--- src/rtl/ncl_dualrail_sink_pkg.sv ---
// Shared types for the dual-rail NCL word sink: per-digit state and rail-pair class codes.
package ncl_dualrail_sink_pkg;

    typedef enum logic [1:0] {
        ST_EMPTY = 2'd0,
        ST_FULL  = 2'd1,
        ST_HELD  = 2'd2,
        ST_DRAIN = 2'd3
    } digit_state_e;

    // Rail pair is packed as {rail_t, rail_f}
    localparam logic [1:0] CLS_NULL    = 2'b00;
    localparam logic [1:0] CLS_DATA0   = 2'b01;
    localparam logic [1:0] CLS_DATA1   = 2'b10;
    localparam logic [1:0] CLS_ILLEGAL = 2'b11;

    localparam int unsigned CNTW = 32;

    function automatic logic holds_bit(digit_state_e s);
        return (s == ST_FULL) || (s == ST_HELD);
    endfunction

endpackage

--- src/rtl/ncl_dualrail_sink_if.sv ---
// Dual-rail digit stream plus assembled-word status between a producer/observer and the sink.
interface ncl_dualrail_sink_if #(
    parameter int unsigned DIGITS = 32,
    parameter int unsigned ERRW   = 16
);
    logic [DIGITS-1:0] rail_t;
    logic [DIGITS-1:0] rail_f;
    logic [DIGITS-1:0] ack;
    logic [DIGITS-1:0] word;
    logic              word_valid;
    logic [ERRW-1:0]   seq_err_count;
    logic              illegal_seen;
    logic [31:0]       word_count;

    modport master (
        output rail_t, rail_f,
        input  ack, word, word_valid, seq_err_count, illegal_seen, word_count
    );

    modport slave (
        input  rail_t, rail_f,
        output ack, word, word_valid, seq_err_count, illegal_seen, word_count
    );
endinterface

--- src/rtl/ncl_dualrail_sink_digit.sv ---
// One dual-rail digit: two-flop rail synchronizer, capture/handshake FSM and ack decode.
module ncl_digit_sink
    import ncl_dualrail_sink_pkg::*;
(
    input  logic clk,
    input  logic init,
    input  logic rail_t,
    input  logic rail_f,
    input  logic word_release,
    output logic ack,
    output logic flag_c,
    output logic data_bit,
    output logic illegal_c
);

    logic [1:0]   sync1_q;
    logic [1:0]   sync2_q;
    digit_state_e state_q, state_d;
    logic         bit_q, bit_d;
    logic         ack_q, ack_d;

    always_ff @(posedge clk or posedge init) begin
        if (init) begin
            sync1_q <= CLS_NULL;
            sync2_q <= CLS_NULL;
            state_q <= ST_EMPTY;
            bit_q   <= 1'b0;
            ack_q   <= 1'b0;
        end else begin
            sync1_q <= {rail_t, rail_f};
            sync2_q <= sync1_q;
            state_q <= state_d;
            bit_q   <= bit_d;
            ack_q   <= ack_d;
        end
    end

    // An ILLEGAL pair matches no input arc below, so the state simply holds
    always_comb begin
        state_d = state_q;
        bit_d   = bit_q;
        case (state_q)
            ST_EMPTY: begin
                if (sync2_q == CLS_DATA0 || sync2_q == CLS_DATA1) begin
                    state_d = ST_FULL;
                    bit_d   = sync2_q[1];
                end
            end
            ST_FULL: begin
                if (word_release)               state_d = ST_DRAIN;
                else if (sync2_q == CLS_NULL)   state_d = ST_HELD;
            end
            ST_HELD: begin
                if (word_release)               state_d = ST_EMPTY;
            end
            ST_DRAIN: begin
                if (sync2_q == CLS_NULL)        state_d = ST_EMPTY;
            end
            default: state_d = ST_EMPTY;
        endcase
        ack_d = (state_d != ST_EMPTY);
    end

    assign ack       = ack_q;
    assign data_bit  = bit_q;
    assign flag_c    = holds_bit(state_q);
    assign illegal_c = (sync2_q == CLS_ILLEGAL);

endmodule

--- src/rtl/ncl_dualrail_sink.sv ---
// Dual-rail NCL word sink: releases a word once every digit holds a bit, then checks +1 sequencing.
module ncl_dualrail_sink
    import ncl_dualrail_sink_pkg::*;
#(
    parameter int unsigned DIGITS = 32,
    parameter int unsigned ERRW   = 16
) (
    input  logic                clk,
    input  logic                init,
    ncl_dualrail_sink_if.slave  bus
);

    logic [DIGITS-1:0] ack_w;
    logic [DIGITS-1:0] flag_w;
    logic [DIGITS-1:0] bit_w;
    logic [DIGITS-1:0] ill_w;
    logic              release_c;

    for (genvar g = 0; g < DIGITS; g++) begin : g_digit
        ncl_digit_sink u_digit (
            .clk          (clk),
            .init         (init),
            .rail_t       (bus.rail_t[g]),
            .rail_f       (bus.rail_f[g]),
            .word_release (release_c),
            .ack          (ack_w[g]),
            .flag_c       (flag_w[g]),
            .data_bit     (bit_w[g]),
            .illegal_c    (ill_w[g])
        );
    end

    assign release_c = &flag_w;

    logic [DIGITS-1:0] word_q, word_d;
    logic [DIGITS-1:0] expect_q, expect_d;
    logic              word_valid_q, word_valid_d;
    logic [ERRW-1:0]   err_q, err_d;
    logic              illegal_q, illegal_d;
    logic [CNTW-1:0]   count_q, count_d;
    logic              first_q, first_d;

    always_ff @(posedge clk or posedge init) begin
        if (init) begin
            word_q       <= '0;
            expect_q     <= '0;
            word_valid_q <= 1'b0;
            err_q        <= '0;
            illegal_q    <= 1'b0;
            count_q      <= '0;
            first_q      <= 1'b1;
        end else begin
            word_q       <= word_d;
            expect_q     <= expect_d;
            word_valid_q <= word_valid_d;
            err_q        <= err_d;
            illegal_q    <= illegal_d;
            count_q      <= count_d;
            first_q      <= first_d;
        end
    end

    // Expected value is reloaded on every release so a single glitch counts once
    always_comb begin
        word_d       = word_q;
        expect_d     = expect_q;
        word_valid_d = 1'b0;
        err_d        = err_q;
        count_d      = count_q;
        first_d      = first_q;
        illegal_d    = illegal_q | (|ill_w);
        if (release_c) begin
            word_d       = bit_w;
            word_valid_d = 1'b1;
            count_d      = count_q + CNTW'(1);
            expect_d     = bit_w + DIGITS'(1);
            first_d      = 1'b0;
            if (!first_q && (bit_w != expect_q) && (err_q != {ERRW{1'b1}}))
                err_d = err_q + ERRW'(1);
        end
    end

    assign bus.ack           = ack_w;
    assign bus.word          = word_q;
    assign bus.word_valid    = word_valid_q;
    assign bus.seq_err_count = err_q;
    assign bus.illegal_seen  = illegal_q;
    assign bus.word_count    = count_q;

endmodule

--- src/flat_wrapper.sv ---
// flat-port wrapper written by rule: the top's interface ports become plain ports
module ncl_dualrail_sink_flat import ncl_dualrail_sink_pkg::*;
#(
    parameter int unsigned DIGITS = 32,
    parameter int unsigned ERRW   = 16
)
  (clk, init, bus_rail_t, bus_rail_f, bus_ack, bus_word, bus_word_valid, bus_seq_err_count, bus_illegal_seen, bus_word_count);
  ncl_dualrail_sink_if #(.DIGITS(DIGITS), .ERRW(ERRW)) bus_i ();
  input  logic clk;
  input  logic init;
  input wire logic [$bits(bus_i.rail_t)-1:0] bus_rail_t;
  input wire logic [$bits(bus_i.rail_f)-1:0] bus_rail_f;
  output wire logic [$bits(bus_i.ack)-1:0] bus_ack;
  output wire logic [$bits(bus_i.word)-1:0] bus_word;
  output wire logic [$bits(bus_i.word_valid)-1:0] bus_word_valid;
  output wire logic [$bits(bus_i.seq_err_count)-1:0] bus_seq_err_count;
  output wire logic [$bits(bus_i.illegal_seen)-1:0] bus_illegal_seen;
  output wire logic [$bits(bus_i.word_count)-1:0] bus_word_count;
  assign bus_i.rail_t = bus_rail_t;
  assign bus_i.rail_f = bus_rail_f;
  assign bus_ack = bus_i.ack;
  assign bus_word = bus_i.word;
  assign bus_word_valid = bus_i.word_valid;
  assign bus_seq_err_count = bus_i.seq_err_count;
  assign bus_illegal_seen = bus_i.illegal_seen;
  assign bus_word_count = bus_i.word_count;
  ncl_dualrail_sink #(.DIGITS(DIGITS), .ERRW(ERRW)) u_core (.clk(clk), .init(init), .bus(bus_i));
endmodule
--- config.mk ---
export PLATFORM = asap7
export DESIGN_NAME = ncl_dualrail_sink_flat
export DESIGN_NICKNAME = d
export VERILOG_FILES = /design/src/rtl/ncl_dualrail_sink_pkg.sv /design/src/rtl/ncl_dualrail_sink_if.sv /design/src/rtl/ncl_dualrail_sink_digit.sv /design/src/rtl/ncl_dualrail_sink.sv /design/src/flat_wrapper.sv
export SDC_FILE = /design/constraint.sdc
export NUM_CORES = 1
export LEC_CHECK = 0
export ABC_CLOCK_PERIOD_IN_PS = 625
export BUFFER_PORTS_ARGS = -buffer_cell BUFx4_ASAP7_75t_R
export CORE_ASPECT_RATIO = 0.9
export CORE_UTILIZATION = 60
export CORNER = TC
export DETAILED_ROUTE_END_ITERATION = 8
export PLACE_DENSITY = 0.82
export SETUP_SLACK_MARGIN = 2.0
export SLEW_MARGIN = 30
export SYNTH_ARGS = -nofsm -noshare
export SYNTH_HDL_FRONTEND = slang
export SYNTH_HIERARCHICAL = 1
export SYNTH_MINIMUM_KEEP_SIZE = 0
export SYNTH_SLANG_ARGS = --single-unit
--- constraint.sdc ---
# times in ps, capacitances in fF
create_clock -name clk -period 625 [get_ports clk]
set_input_delay 31.25 -clock clk [delete_from_list [all_inputs] [get_ports clk]]
set_output_delay 31.25 -clock clk [all_outputs]
set_load 3 [all_outputs]
==> flow_metrics.tcl, run 1 <==
set metrics [dict create \
    post_cts_resized 0 \
    netlist-cell-type-count 36 \
    critPathArrivalTime_ps 562 \
    cpPeakStageDelay_ps 93 \
    start_util 0.6048 \
    fillers 2060 \
    cap_violations 0 \
    wl_m2_um 1881 \
    drc 0 \
    rows 75 \
    end_kind "flop" \
    setup_viol 0 \
    dp_slack_ps 155.4 \
    peakVddDrop_uv 2499 \
    multiInputGateArea_um2 107.2 \
    fin_cells 2741 \
    cp_slowest_cell "DFFASRHQNx1" \
    pin_count 180 \
    netlist_instances 1864 \
    place_congestion 0.5829 \
    yosysWarnings 65 \
    via_per_inst 7.058 \
    clock_power_share 0.263 \
    power_frac_comb 0.316 \
    dr.first_iter.drc_count 557 \
    startpoint_type "flop" \
    final.min_clock_period_ps 482.3 \
    fmaxAchievable_mhz 2073 \
    cts_tree "built" \
    path_max_fanout 26 \
    ys_ff_latch 371 \
    wl_m4_um 651 \
    grt_pass1_vias 17951 \
    area_growth_pct 20.27 \
    async_reset_ff_frac 1.000 \
    clk_path_buf_depth 3 \
    die_h_um 22.39 \
    slew_headroom 0.3604 \
    p_leak_nw 243.4 \
    ff_latch_area_um2 140.6 \
    tightest_slew_ps 204.7 \
    cts.clk_slew.worst_paths_ps 21 \
    dpl.hpwl_um 3994 \
    postCtsSetupBuffers 0 \
    finalCritPeriodShare 0.7717 \
    hold_class "input pin to flop" \
    ys.flop_type "DFFASRHQNx1" \
    p_seq_frac 0.421 \
    root_buffer "BUFx8" \
    syn_area_um2 277.1 \
    placed_cells 2446 \
    drt-pass1-iter-count 4 \
    wl_m3_um 2995 \
    switching_power_w 0.0006929 \
    cts.sinks 371 \
    powerDensity_nw_per_um2 5742 \
    antenna_left 0 \
    portBuffers 179 \
    criticalPathCategory "flop to flop" \
    slew_viol_final 0 \
    finalHoldViolCount 0 \
    drive_gt1_frac 0.3242 \
    avgSynthCellArea_um2 0.1487 \
    routedWlPerCell_um 2.072 \
    hold_buffers 256 \
    p_sw_frac 0.3621 \
    synth-seq-area-share 0.5076 \
    intPower_w 0.001220 \
    vias 19347 \
    dieArea_um2 551.9 \
    grt_pass1_wl_um 8945 \
    rsz0062_at_grt "no" \
    routed_wl_um 5678 \
    htreeDepth 1 \
    grt_usage 0.1222 \
    nets 2643 \
    status "finished, final reports clean" \
    numCtsBuffers 20 \
    fp.dieW_um 24.65 \
    required_ps 705 \
    antenna_cells 0 \
    fin_tns_setup_ps 0 \
    final.setup_skew_ps 11.27 \
    grt_overflow_total 0 \
    grt_max_degree 67 \
    clk_latency_ps 94 \
    path_cells "XOR2x2 -> AND4x1 -> AND5x1 -> AND3x1 -> NAND2x1 -> INVx2 -> BUFx3 -> INVx1 -> OR3x1 -> OA211x2" \
    setup_slack_ps 142.7 \
    core_um2 458.2 \
]
cell usage in the layout, fill, tap and decap left out, types with 11 or more instances in the layout:
master / instances
DFFASRHQNx1: 371
TIEHIx1: 371
INVx1: 313
BUFx2: 260
BUFx4: 179
NAND2x1: 128
OR3x1: 115
AO21x1: 101
OR4x1: 68
OA211x2: 65
XNOR2x2: 64
OA21x2: 60
XOR2x2: 50
AND3x1: 48
AND2x2: 48
NOR2x1: 48
AOI21x1: 45
AND4x1: 35
INVx3: 34
INVx2: 33
NAND3x1: 33
AO221x1: 32
BUFx16f: 20
AND5x1: 13
XNOR2x1: 11
through the flow:
step / power [W] / cell area [um^2] / hold WS [ps] / util
2_1_floorplan: 0.001351 / 291.9 / 20.87 / -
3_3_place_gp: 0.001365 / 305.4 / 43.73 / 0.6666
3_5_place_dp: 0.001382 / 305.4 / 43.81 / 0.6666
4_1_cts: 0.001905 / 332.6 / 0.3009 / 0.7258
5_1_grt: 0.001968 / 333.3 / 9.397 / 0.7274
6_report: 0.001913 / 333.3 / 13.12 / 0.7274
registers in the layout (all words and copies together), names as in the netlist:
register	count
u_core/g_digit.u_digit/data_bit	32
u_core/bus.word	32
u_core/bus.seq_err_count	16
u_core/g_digit.u_digit/sync1_q	64
u_core/g_digit.u_digit/ack	32
u_core/first_q	1
u_core/bus.illegal_seen	1
u_core/bus.word_valid	1
u_core/bus.word_count	32
u_core/expect_q	32
u_core/g_digit.u_digit/state_q	64
u_core/g_digit.u_digit/sync2_q	64
per-layer routing:
| layer | share of wire | track usage | up-vias |
|---|---|---|---|
| M1 | - | - | 7052 |
| M2 | 0.33 | 0.2811 | 10740 |
| M3 | 0.53 | 0.2679 | 1402 |
| M4 | 0.11 | 0.02722 | 153 |
| M5 | 0.026 | 0.02062 | 0 |
| M6 | 0 | 0 | 0 |
| M7 | 0 | 0 | - |
area by class of cell:
cell class,instances,area share
clock buffer,30,0.02306
sequential,371,0.4220
tap,150,0.01312
timing repair buffer,445,0.1151
inverter,379,0.05407
clock inverter,6,0.002362
multi-input combinational,989,0.3216
tie,371,0.04869
worst paths after layout:
kind                       slack, ps                                            start  cells after the start                                              end
min in group asynchronous         14                                             init                      3                   u_core/expect_q[8]$_DFFE_PP0P_
max                              143  u_core/g_digit[21].u_digit/state_q[1]$_DFF_PP0_                     10         u_core/g_digit[26].u_digit/ack$_DFF_PP0_
min reg2reg                       38  u_core/g_digit[16].u_digit/sync1_q[0]$_DFF_PP0_                      1  u_core/g_digit[16].u_digit/sync2_q[0]$_DFF_PP0_
max in group asynchronous        487                                             init                      5          u_core/bus.seq_err_count[1]$_DFFE_PP0P_
max reg2reg                      143  u_core/g_digit[21].u_digit/state_q[1]$_DFF_PP0_                     10         u_core/g_digit[26].u_digit/ack$_DFF_PP0_
min                               13                                   bus_rail_t[13]                      5  u_core/g_digit[13].u_digit/sync1_q[1]$_DFF_PP0_
critical path: cells and delay by family (launching register included):
| kind | cells | cell delay, ps |
|---|---|---|
| simple gates | 5 | 148 |
| compound gates | 1 | 35 |
| xor+xnor | 1 | 55 |
| buf+inv | 3 | 130 |
| flops | 1 | 93 |
synthesized netlist by cell type (3+ instances only):
| master | instances | share of area |
|---|---|---|
| AND2x2 | 48 | 0.015 |
| AND3x1 | 48 | 0.015 |
| AND4x1 | 35 | 0.013 |
| AND5x1 | 13 | 0.0055 |
| AO21x1 | 101 | 0.032 |
| AO221x1 | 32 | 0.017 |
| AOI21x1 | 45 | 0.019 |
| BUFx2 | 19 | 0.0050 |
| BUFx3 | 38 | 0.012 |
| BUFx6f | 32 | 0.017 |
| DFFASRHQNx1 | 371 | 0.51 |
| INVx1 | 315 | 0.050 |
| INVx2 | 32 | 0.0067 |
| INVx3 | 32 | 0.0084 |
| NAND2x1 | 128 | 0.040 |
| NAND3x1 | 33 | 0.019 |
| NOR2x1 | 48 | 0.015 |
| OA211x2 | 65 | 0.027 |
| OA21x2 | 60 | 0.022 |
| OAI21x1 | 3 | 0.0013 |
| OR2x2 | 4 | 0.0013 |
| OR3x1 | 115 | 0.036 |
| OR4x1 | 68 | 0.025 |
| OR5x1 | 9 | 0.0038 |
| TIEHIx1 | 33 | 0.0052 |
| XNOR2x1 | 11 | 0.0069 |
| XNOR2x2 | 64 | 0.037 |
| XOR2x2 | 50 | 0.029 |
cells by family (layout without fill, tap and decap cells):
kind of cell | count (synthesis) | count (layout) | share of synthesized area
simple gates | 553 | 553 | 0.1925
buf+inv | 471 | 860 | 0.1005
flops | 371 | 371 | 0.5076
compound gates | 309 | 309 | 0.1201
xor+xnor | 127 | 127 | 0.07419
other cells | 33 | 371 | 0.005209
power groups by stage:
stage	Combinational, W	Clock, W	Sequential (W)
after floorplan	0.000632	0	0.000719
after global placement	0.000554	0	0.000811
after detailed placement	0.000566	0	0.000816
after CTS	0.000594	0.000506	0.000804
after global routing	0.000628	0.000527	0.000813
final	0.000604	0.000504	0.000805
Power figures use the tool's default switching activity.
==> run 2, diff against run 1 <==
ABC_AREA = 1   (was unset)
ABC_CLOCK_PERIOD_IN_PS = 445   (was 625)
PLACE_DENSITY = 0.81   (was 0.82)
clock period = 445 ps   (was 625 ps; I/O delays follow)
==> run 2 against run 1 <==
Compared with the run above:
- utilization increased by 1.6 points
- critical path depth increased by 1
- synthesized cell count increased by 14%
- via count increased by 3.7%
- largest cell class is now multi-input gates
- non-clock buffer count increased by 114
- largest power group is now combinational cells
- cell count increased by 16%
- sequential share of layout area decreased by 5.8 points
- critical endpoint is now u_core/bus.word_count[23]$_DFFE_PP0P_
- critical path type unchanged
- power increased by 97%
- die area increased by 12%
- combinational power increased to 3.1 times the previous value
==> flow_metrics.tcl, run 2 <==
set metrics [dict create \
    p_leak_nw 277.0 \
    place_congestion 0.5945 \
    nets 3076 \
    drt-pass1-iter-count 4 \
    dr.first_iter.drc_count 429 \
    synth_top_area_share 0.4476 \
    die_h_um 23.71 \
    hold_depth 5 \
    peakVddDrop_uv 4852 \
    dpl.hpwl_um 4405 \
    via_per_inst 6.300 \
    switching_power_w 0.001602 \
    power_w 0.003773 \
    cap_violations 0 \
    power_frac_comb 0.504 \
    p_sw_frac 0.4246 \
    startpoint_type "flop" \
    synth.area.top_cells "DFFASRHQNx1, NAND2x1, XOR2x2" \
    clk_path_buf_depth 3 \
    rows 80 \
    routedWlPerCell_um 1.878 \
    setup_viol 0 \
    routed_wl_um 5981 \
    placed_cells 2849 \
    post_cts_resized 0 \
    grt_pass1_wl_um 9697 \
    path_max_fanout 44 \
    fin_util 0.7436 \
    root_buffer "BUFx8" \
    syn_area_um2 314.2 \
    yosysMostFrequentCell "DFFASRHQNx1" \
    yosysWarnings 65 \
    tightest_slew_ps 156.4 \
    required_ps 515 \
    start_util 0.6040 \
    grt_pass1_vias 19858 \
    core_um2 520.2 \
    grt_max_degree 45 \
    fmaxAchievable_mhz 2449 \
    finalHoldViolCount 0 \
    ys_ff_latch 371 \
    largestRegisters "u_core/g_digit.u_digit/state_q x64, u_core/g_digit.u_digit/sync1_q x64, u_core/g_digit.u_digit/sync2_q x64" \
    cts_tree "built" \
    finalCritPeriodShare 0.9178 \
    dieArea_um2 619.4 \
    grt_usage 0.1189 \
    antenna_left 0 \
    antenna_cells 0 \
    numCtsBuffers 21 \
    slew_viol_final 0 \
    area_growth_pct 23.11 \
    cts.sinks 371 \
    slew_headroom 0.5114 \
    layout_common_cells "DFFASRHQNx1, TIEHIx1, INVx1" \
    async_reset_ff_frac 1.000 \
    wl_m3_um 3286 \
    vias 20066 \
    r2r_end "u_core/bus.word_count[23]$_DFFE_PP0P_" \
    fin_cells 3185 \
    powerDensity_nw_per_um2 9753 \
    ff2ff_setup_slack_ps 37 \
    portBuffers 179 \
    netlist-cell-type-count 34 \
    clk_latency_ps 96 \
    avgSynthCellArea_um2 0.1479 \
    clock_power_share 0.189 \
    p_seq_frac 0.307 \
    hold_end "u_core/g_digit[20].u_digit/sync1_q[1]$_DFF_PP0_" \
    wl_m4_um 504 \
    synth_common_cells "DFFASRHQNx1, INVx1, NAND2x1" \
    ff2ff_path_depth 11 \
    synth-seq-area-share 0.4476 \
    holdCritStartpoint "bus_rail_t[20]" \
    fin_tns_setup_ps 0 \
    fp.dieW_um 26.12 \
    pin_count 180 \
    netlist_instances 2125 \
    htreeDepth 1 \
    synth_largest_area_cell "DFFASRHQNx1" \
    cts.clk_slew.worst_paths_ps 21 \
    hold_class "input pin to flop" \
    criticalPathCategory "flop to flop" \
    final.setup_skew_ps 12.64 \
    grt_overflow_total 0 \
    status "finished, final reports clean" \
    drc 0 \
    critPathArrivalTime_ps 479 \
    final.min_clock_period_ps 408.4 \
    wl_m2_um 2039 \
    rsz0062_at_grt "no" \
    end_kind "flop" \
    timing.rr.start "u_core/g_digit[21].u_digit/state_q[0]$_DFF_PP0_" \
    ys.flop_type "DFFASRHQNx1" \
    intPower_w 0.002171 \
    drive_gt1_frac 0.3663 \
]
==> run 2: changes by cell type after synthesis, moves of 51 or more <==
cell     change
NAND2x2    +105
OA21x2      -58
INVx2       +70
OA211x2     -65
NAND2x1    +136
NOR2x1      +80
INVx1       +51
XOR2x2      +65
NOR2x2      +69
OAI21x1     +59
NAND3x1     +54
OR4x1       -55
OR3x1       -73
==> run 2: metal layers <==
metal,track usage,vias up,part of all wire
M1,-,7686,-
M3,0.2748,1049,0.55
M5,0.01698,0,0.025
M6,0,0,0
M4,0.01964,152,0.084
M7,0,-,0
M2,0.2652,11179,0.34
==> run 2: critical path: stages, from the launching register on <==
cell	delay (ps)
DFFASRHQNx1	70
XOR2x2	37
NAND2x1	13
NOR2x1	12
NAND2x1	24
NOR2x2	23
NAND2x2	29
BUFx6f	50
NOR2x1	37
NAND2x1	27
NOR2x1	16
XOR2x2	34
==> run 2: repair_timing <==
item                                   in CTS  in global routing
endpoints found under the hold margin     244                 15
setup endpoints to repair                   0                  0
hold buffers                              283                 15
setup buffers                               0                  0
==> run 2: how the worst max path moves through the flow <==
stage                                                    startpoint                                       to  slack (ps)  cells past startpoint
finish              u_core/g_digit[21].u_digit/state_q[0]$_DFF_PP0_    u_core/bus.word_count[23]$_DFFE_PP0P_          37                     11
global route        u_core/g_digit[21].u_digit/state_q[0]$_DFF_PP0_    u_core/bus.word_count[23]$_DFFE_PP0P_          28                     11
CTS                 u_core/g_digit[18].u_digit/state_q[0]$_DFF_PP0_    u_core/bus.word_count[23]$_DFFE_PP0P_          47                     11
detailed placement  u_core/g_digit[18].u_digit/state_q[0]$_DFF_PP0_    u_core/bus.word_count[23]$_DFFE_PP0P_          58                     11
global placement    u_core/g_digit[22].u_digit/state_q[0]$_DFF_PP0_    u_core/bus.word_count[23]$_DFFE_PP0P_          68                     11
floorplan           u_core/g_digit[14].u_digit/state_q[0]$_DFF_PP0_  u_core/g_digit[0].u_digit/ack$_DFF_PP0_          12                     14
==> run 2: layout make-up <==
cell class | instances | area [um^2]
Tie cell | 371 | 16.23
Timing Repair Buffer | 559 | 47.69
Fill cell | 2344 | 133.4
Tap cell | 160 | 4.666
Multi-Input combinational cell | 1217 | 146.7
Inverter | 469 | 22.10
Clock inverter | 11 | 1.545
Clock buffer | 27 | 7.203
Sequential cell | 371 | 140.6
==> run 2: cell families after synthesis <==
logic type	after synthesis	synth area share
simple gates	885	0.3299
buf+inv	504	0.08079
flops	371	0.4476
compound gates	191	0.06468
xor+xnor	141	0.07248
other cells	33	0.004594
==> run 2: metrics by stage <==
step / worst slack, ps / instance area [um^2] / hold slack, ps
final: 36.59 / 386.8 / 1.190
after global routing: 28.27 / 386.8 / 0.3654
after CTS: 46.66 / 385.7 / 0.04380
after detailed placement: 57.92 / 356.4 / 34.80
after global placement: 67.76 / 356.4 / 34.75
after floorplan: 12.09 / 329.1 / 11.87
==> run 2: power by group through the flow <==
stage,Combinational [W],Clock (W),Sequential (W)
after global placement,0.00182,0,0.00117
after detailed placement,0.00184,0,0.00118
after global routing,0.00198,0.000744,0.00117
after CTS,0.00189,0.000716,0.00116
final,0.00190,0.000713,0.00116
after floorplan,0.00139,0,0.00130
==> run 3, diff against run 2 <==
HOLD_SLACK_MARGIN = 6.0   (was unset)
==> run 3 against run 2 <==
Compared with the run above:
- sequential cell count did not move
- wire length rose by 1.1%
- power rose by 0.11%
- cell count rose by 0.75%
- die area did not move
- utilization rose by 0.34 points
- worst setup slack got worse by 0.070 ps
==> flow_metrics.tcl, run 3 (synthesis gave the netlist of run 2 again) <==
set metrics [dict create \
    status "finished, final reports clean" \
    routed_wl_um 6046 \
    portBuffers 179 \
    startpoint_type "flop" \
    critPathArrivalTime_ps 479 \
    dpl.hpwl_um 4405 \
    path_max_fanout 44 \
    die_h_um 23.71 \
    pin_count 180 \
    peakVddDrop_uv 4679 \
    grt_pass1_vias 19947 \
    end_kind "flop" \
    cap_violations 0 \
    drc 0 \
    fin_util 0.7469 \
    start_util 0.6040 \
    fp.dieW_um 26.12 \
    slew_headroom 0.5099 \
    p_seq_frac 0.307 \
    htreeDepth 1 \
    post_cts_resized 0 \
    layout_common_cells "DFFASRHQNx1, TIEHIx1, INVx1" \
    place_congestion 0.5945 \
    clock_power_share 0.189 \
    intPower_w 0.002173 \
    criticalPathCategory "flop to flop" \
    rsz0062_at_grt "no" \
    power_frac_comb 0.504 \
    drive_gt1_frac 0.3713 \
    vias 20269 \
    fmaxAchievable_mhz 2448 \
    grt_pass1_wl_um 9805 \
    placed_cells 2849 \
    hold_buffers 322 \
    fin_tns_setup_ps 0 \
    cts_tree "built" \
    rows 80 \
    largestRegisters "u_core/g_digit.u_digit/state_q x64, u_core/g_digit.u_digit/sync1_q x64, u_core/g_digit.u_digit/sync2_q x64" \
    root_buffer "BUFx8" \
    p_sw_frac 0.4245 \
    dieArea_um2 619.4 \
    required_ps 515 \
    numCtsBuffers 21 \
    cpPeakStageDelay_ps 67 \
    routedWlPerCell_um 1.884 \
    p_leak_nw 278.6 \
    switching_power_w 0.001603 \
    tightest_slew_ps 156.8 \
    cp_slowest_cell "DFFASRHQNx1" \
    final.setup_skew_ps 14.65 \
    slew_viol_final 0 \
    core_um2 520.2 \
    hold_class "input pin to asynchronous set/reset pin" \
    grt_max_degree 45 \
    nets 3100 \
    cts.sinks 371 \
    clk_path_buf_depth 3 \
    finalCritPeriodShare 0.9179 \
    fin_cells 3209 \
    antenna_left 0 \
    setup_viol 0 \
    area_growth_pct 23.66 \
    via_per_inst 6.316 \
    powerDensity_nw_per_um2 9720 \
    antenna_cells 0 \
    cts.clk_slew.worst_paths_ps 23 \
    grt_usage 0.1204 \
    path_cells "XOR2x2 -> NAND2x1 -> NOR2x1 -> NAND2x1 -> NOR2x2 -> NAND2x2 -> BUFx6f -> NOR2x1 -> NAND2x1 -> NOR2x1 -> XOR2x2" \
    final.min_clock_period_ps 408.5 \
    clk_latency_ps 98 \
    dr.first_iter.drc_count 420 \
    drt-pass1-iter-count 4 \
    grt_overflow_total 0 \
    postCtsSetupBuffers 0 \
    finalHoldViolCount 0 \
]
run 3: power groups by stage:
| stage | Combinational (W) | Clock, W | Sequential [W] |
|---|---|---|---|
| 2_1_floorplan | 0.00139 | 0 | 0.00130 |
| 3_3_place_gp | 0.00182 | 0 | 0.00117 |
| 3_5_place_dp | 0.00184 | 0 | 0.00118 |
| 4_1_cts | 0.00190 | 0.000716 | 0.00116 |
| 5_1_grt | 0.00199 | 0.000745 | 0.00117 |
| 6_report | 0.00190 | 0.000715 | 0.00116 |
run 3: critical path: cells and delay by family (launching register included):
family                 cells  cell delay [ps]
XOR/XNOR                   2               68
buffers and inverters      1               50
flip-flops                 1               67
AND/OR/NAND/NOR            8              185
run 3: final timing paths:
check                           cells past startpoint                                       startpoint  slack (ps)                                               to
worst max-delay path                               11  u_core/g_digit[22].u_digit/state_q[1]$_DFF_PP0_          37            u_core/bus.word_count[23]$_DFFE_PP0P_
worst min-delay path                                3                                             init           7   u_core/g_digit[1].u_digit/sync1_q[0]$_DFF_PP0_
worst max register to register                     11  u_core/g_digit[22].u_digit/state_q[1]$_DFF_PP0_          37            u_core/bus.word_count[23]$_DFFE_PP0P_
worst min register to register                      1  u_core/g_digit[27].u_digit/sync1_q[0]$_DFF_PP0_          41  u_core/g_digit[27].u_digit/sync2_q[0]$_DFF_PP0_
max in group asynchronous                           4                                             init         303                  u_core/expect_q[20]$_DFFE_PP0P_
min in group clk                                    6                                   bus_rail_f[19]          17  u_core/g_digit[19].u_digit/sync1_q[0]$_DFF_PP0_
run 3: final cells by class:
type	instances	area, um^2
well taps	160	4.666
flip-flops and latches	371	140.6
fillers	2318	131.6
multi-input cells	1217	146.7
clock buffers	27	7.203
tie cells	371	16.23
repair buffers	583	49.44
clock inverters	11	1.545
inverters	469	22.10
run 3: metal layers:
metal,track usage,routed length [um]
M7,0,0
M6,0,0
M5,0.01698,154
M4,0.02084,539
M3,0.2782,3319
M2,0.2680,2033
run 3: metrics by stage:
step	total power, W	cell area [um^2]	hold WS, ps	setup slack [ps]
2_1_floorplan	0.002690	329.1	11.87	12.09
3_3_place_gp	0.002990	356.4	34.75	67.76
4_1_cts	0.003775	388.6	7.795	46.66
5_1_grt	0.003901	388.6	9.000	30.49
6_report	0.003777	388.6	6.916	36.52
3_5_place_dp	0.003023	356.4	34.80	57.92
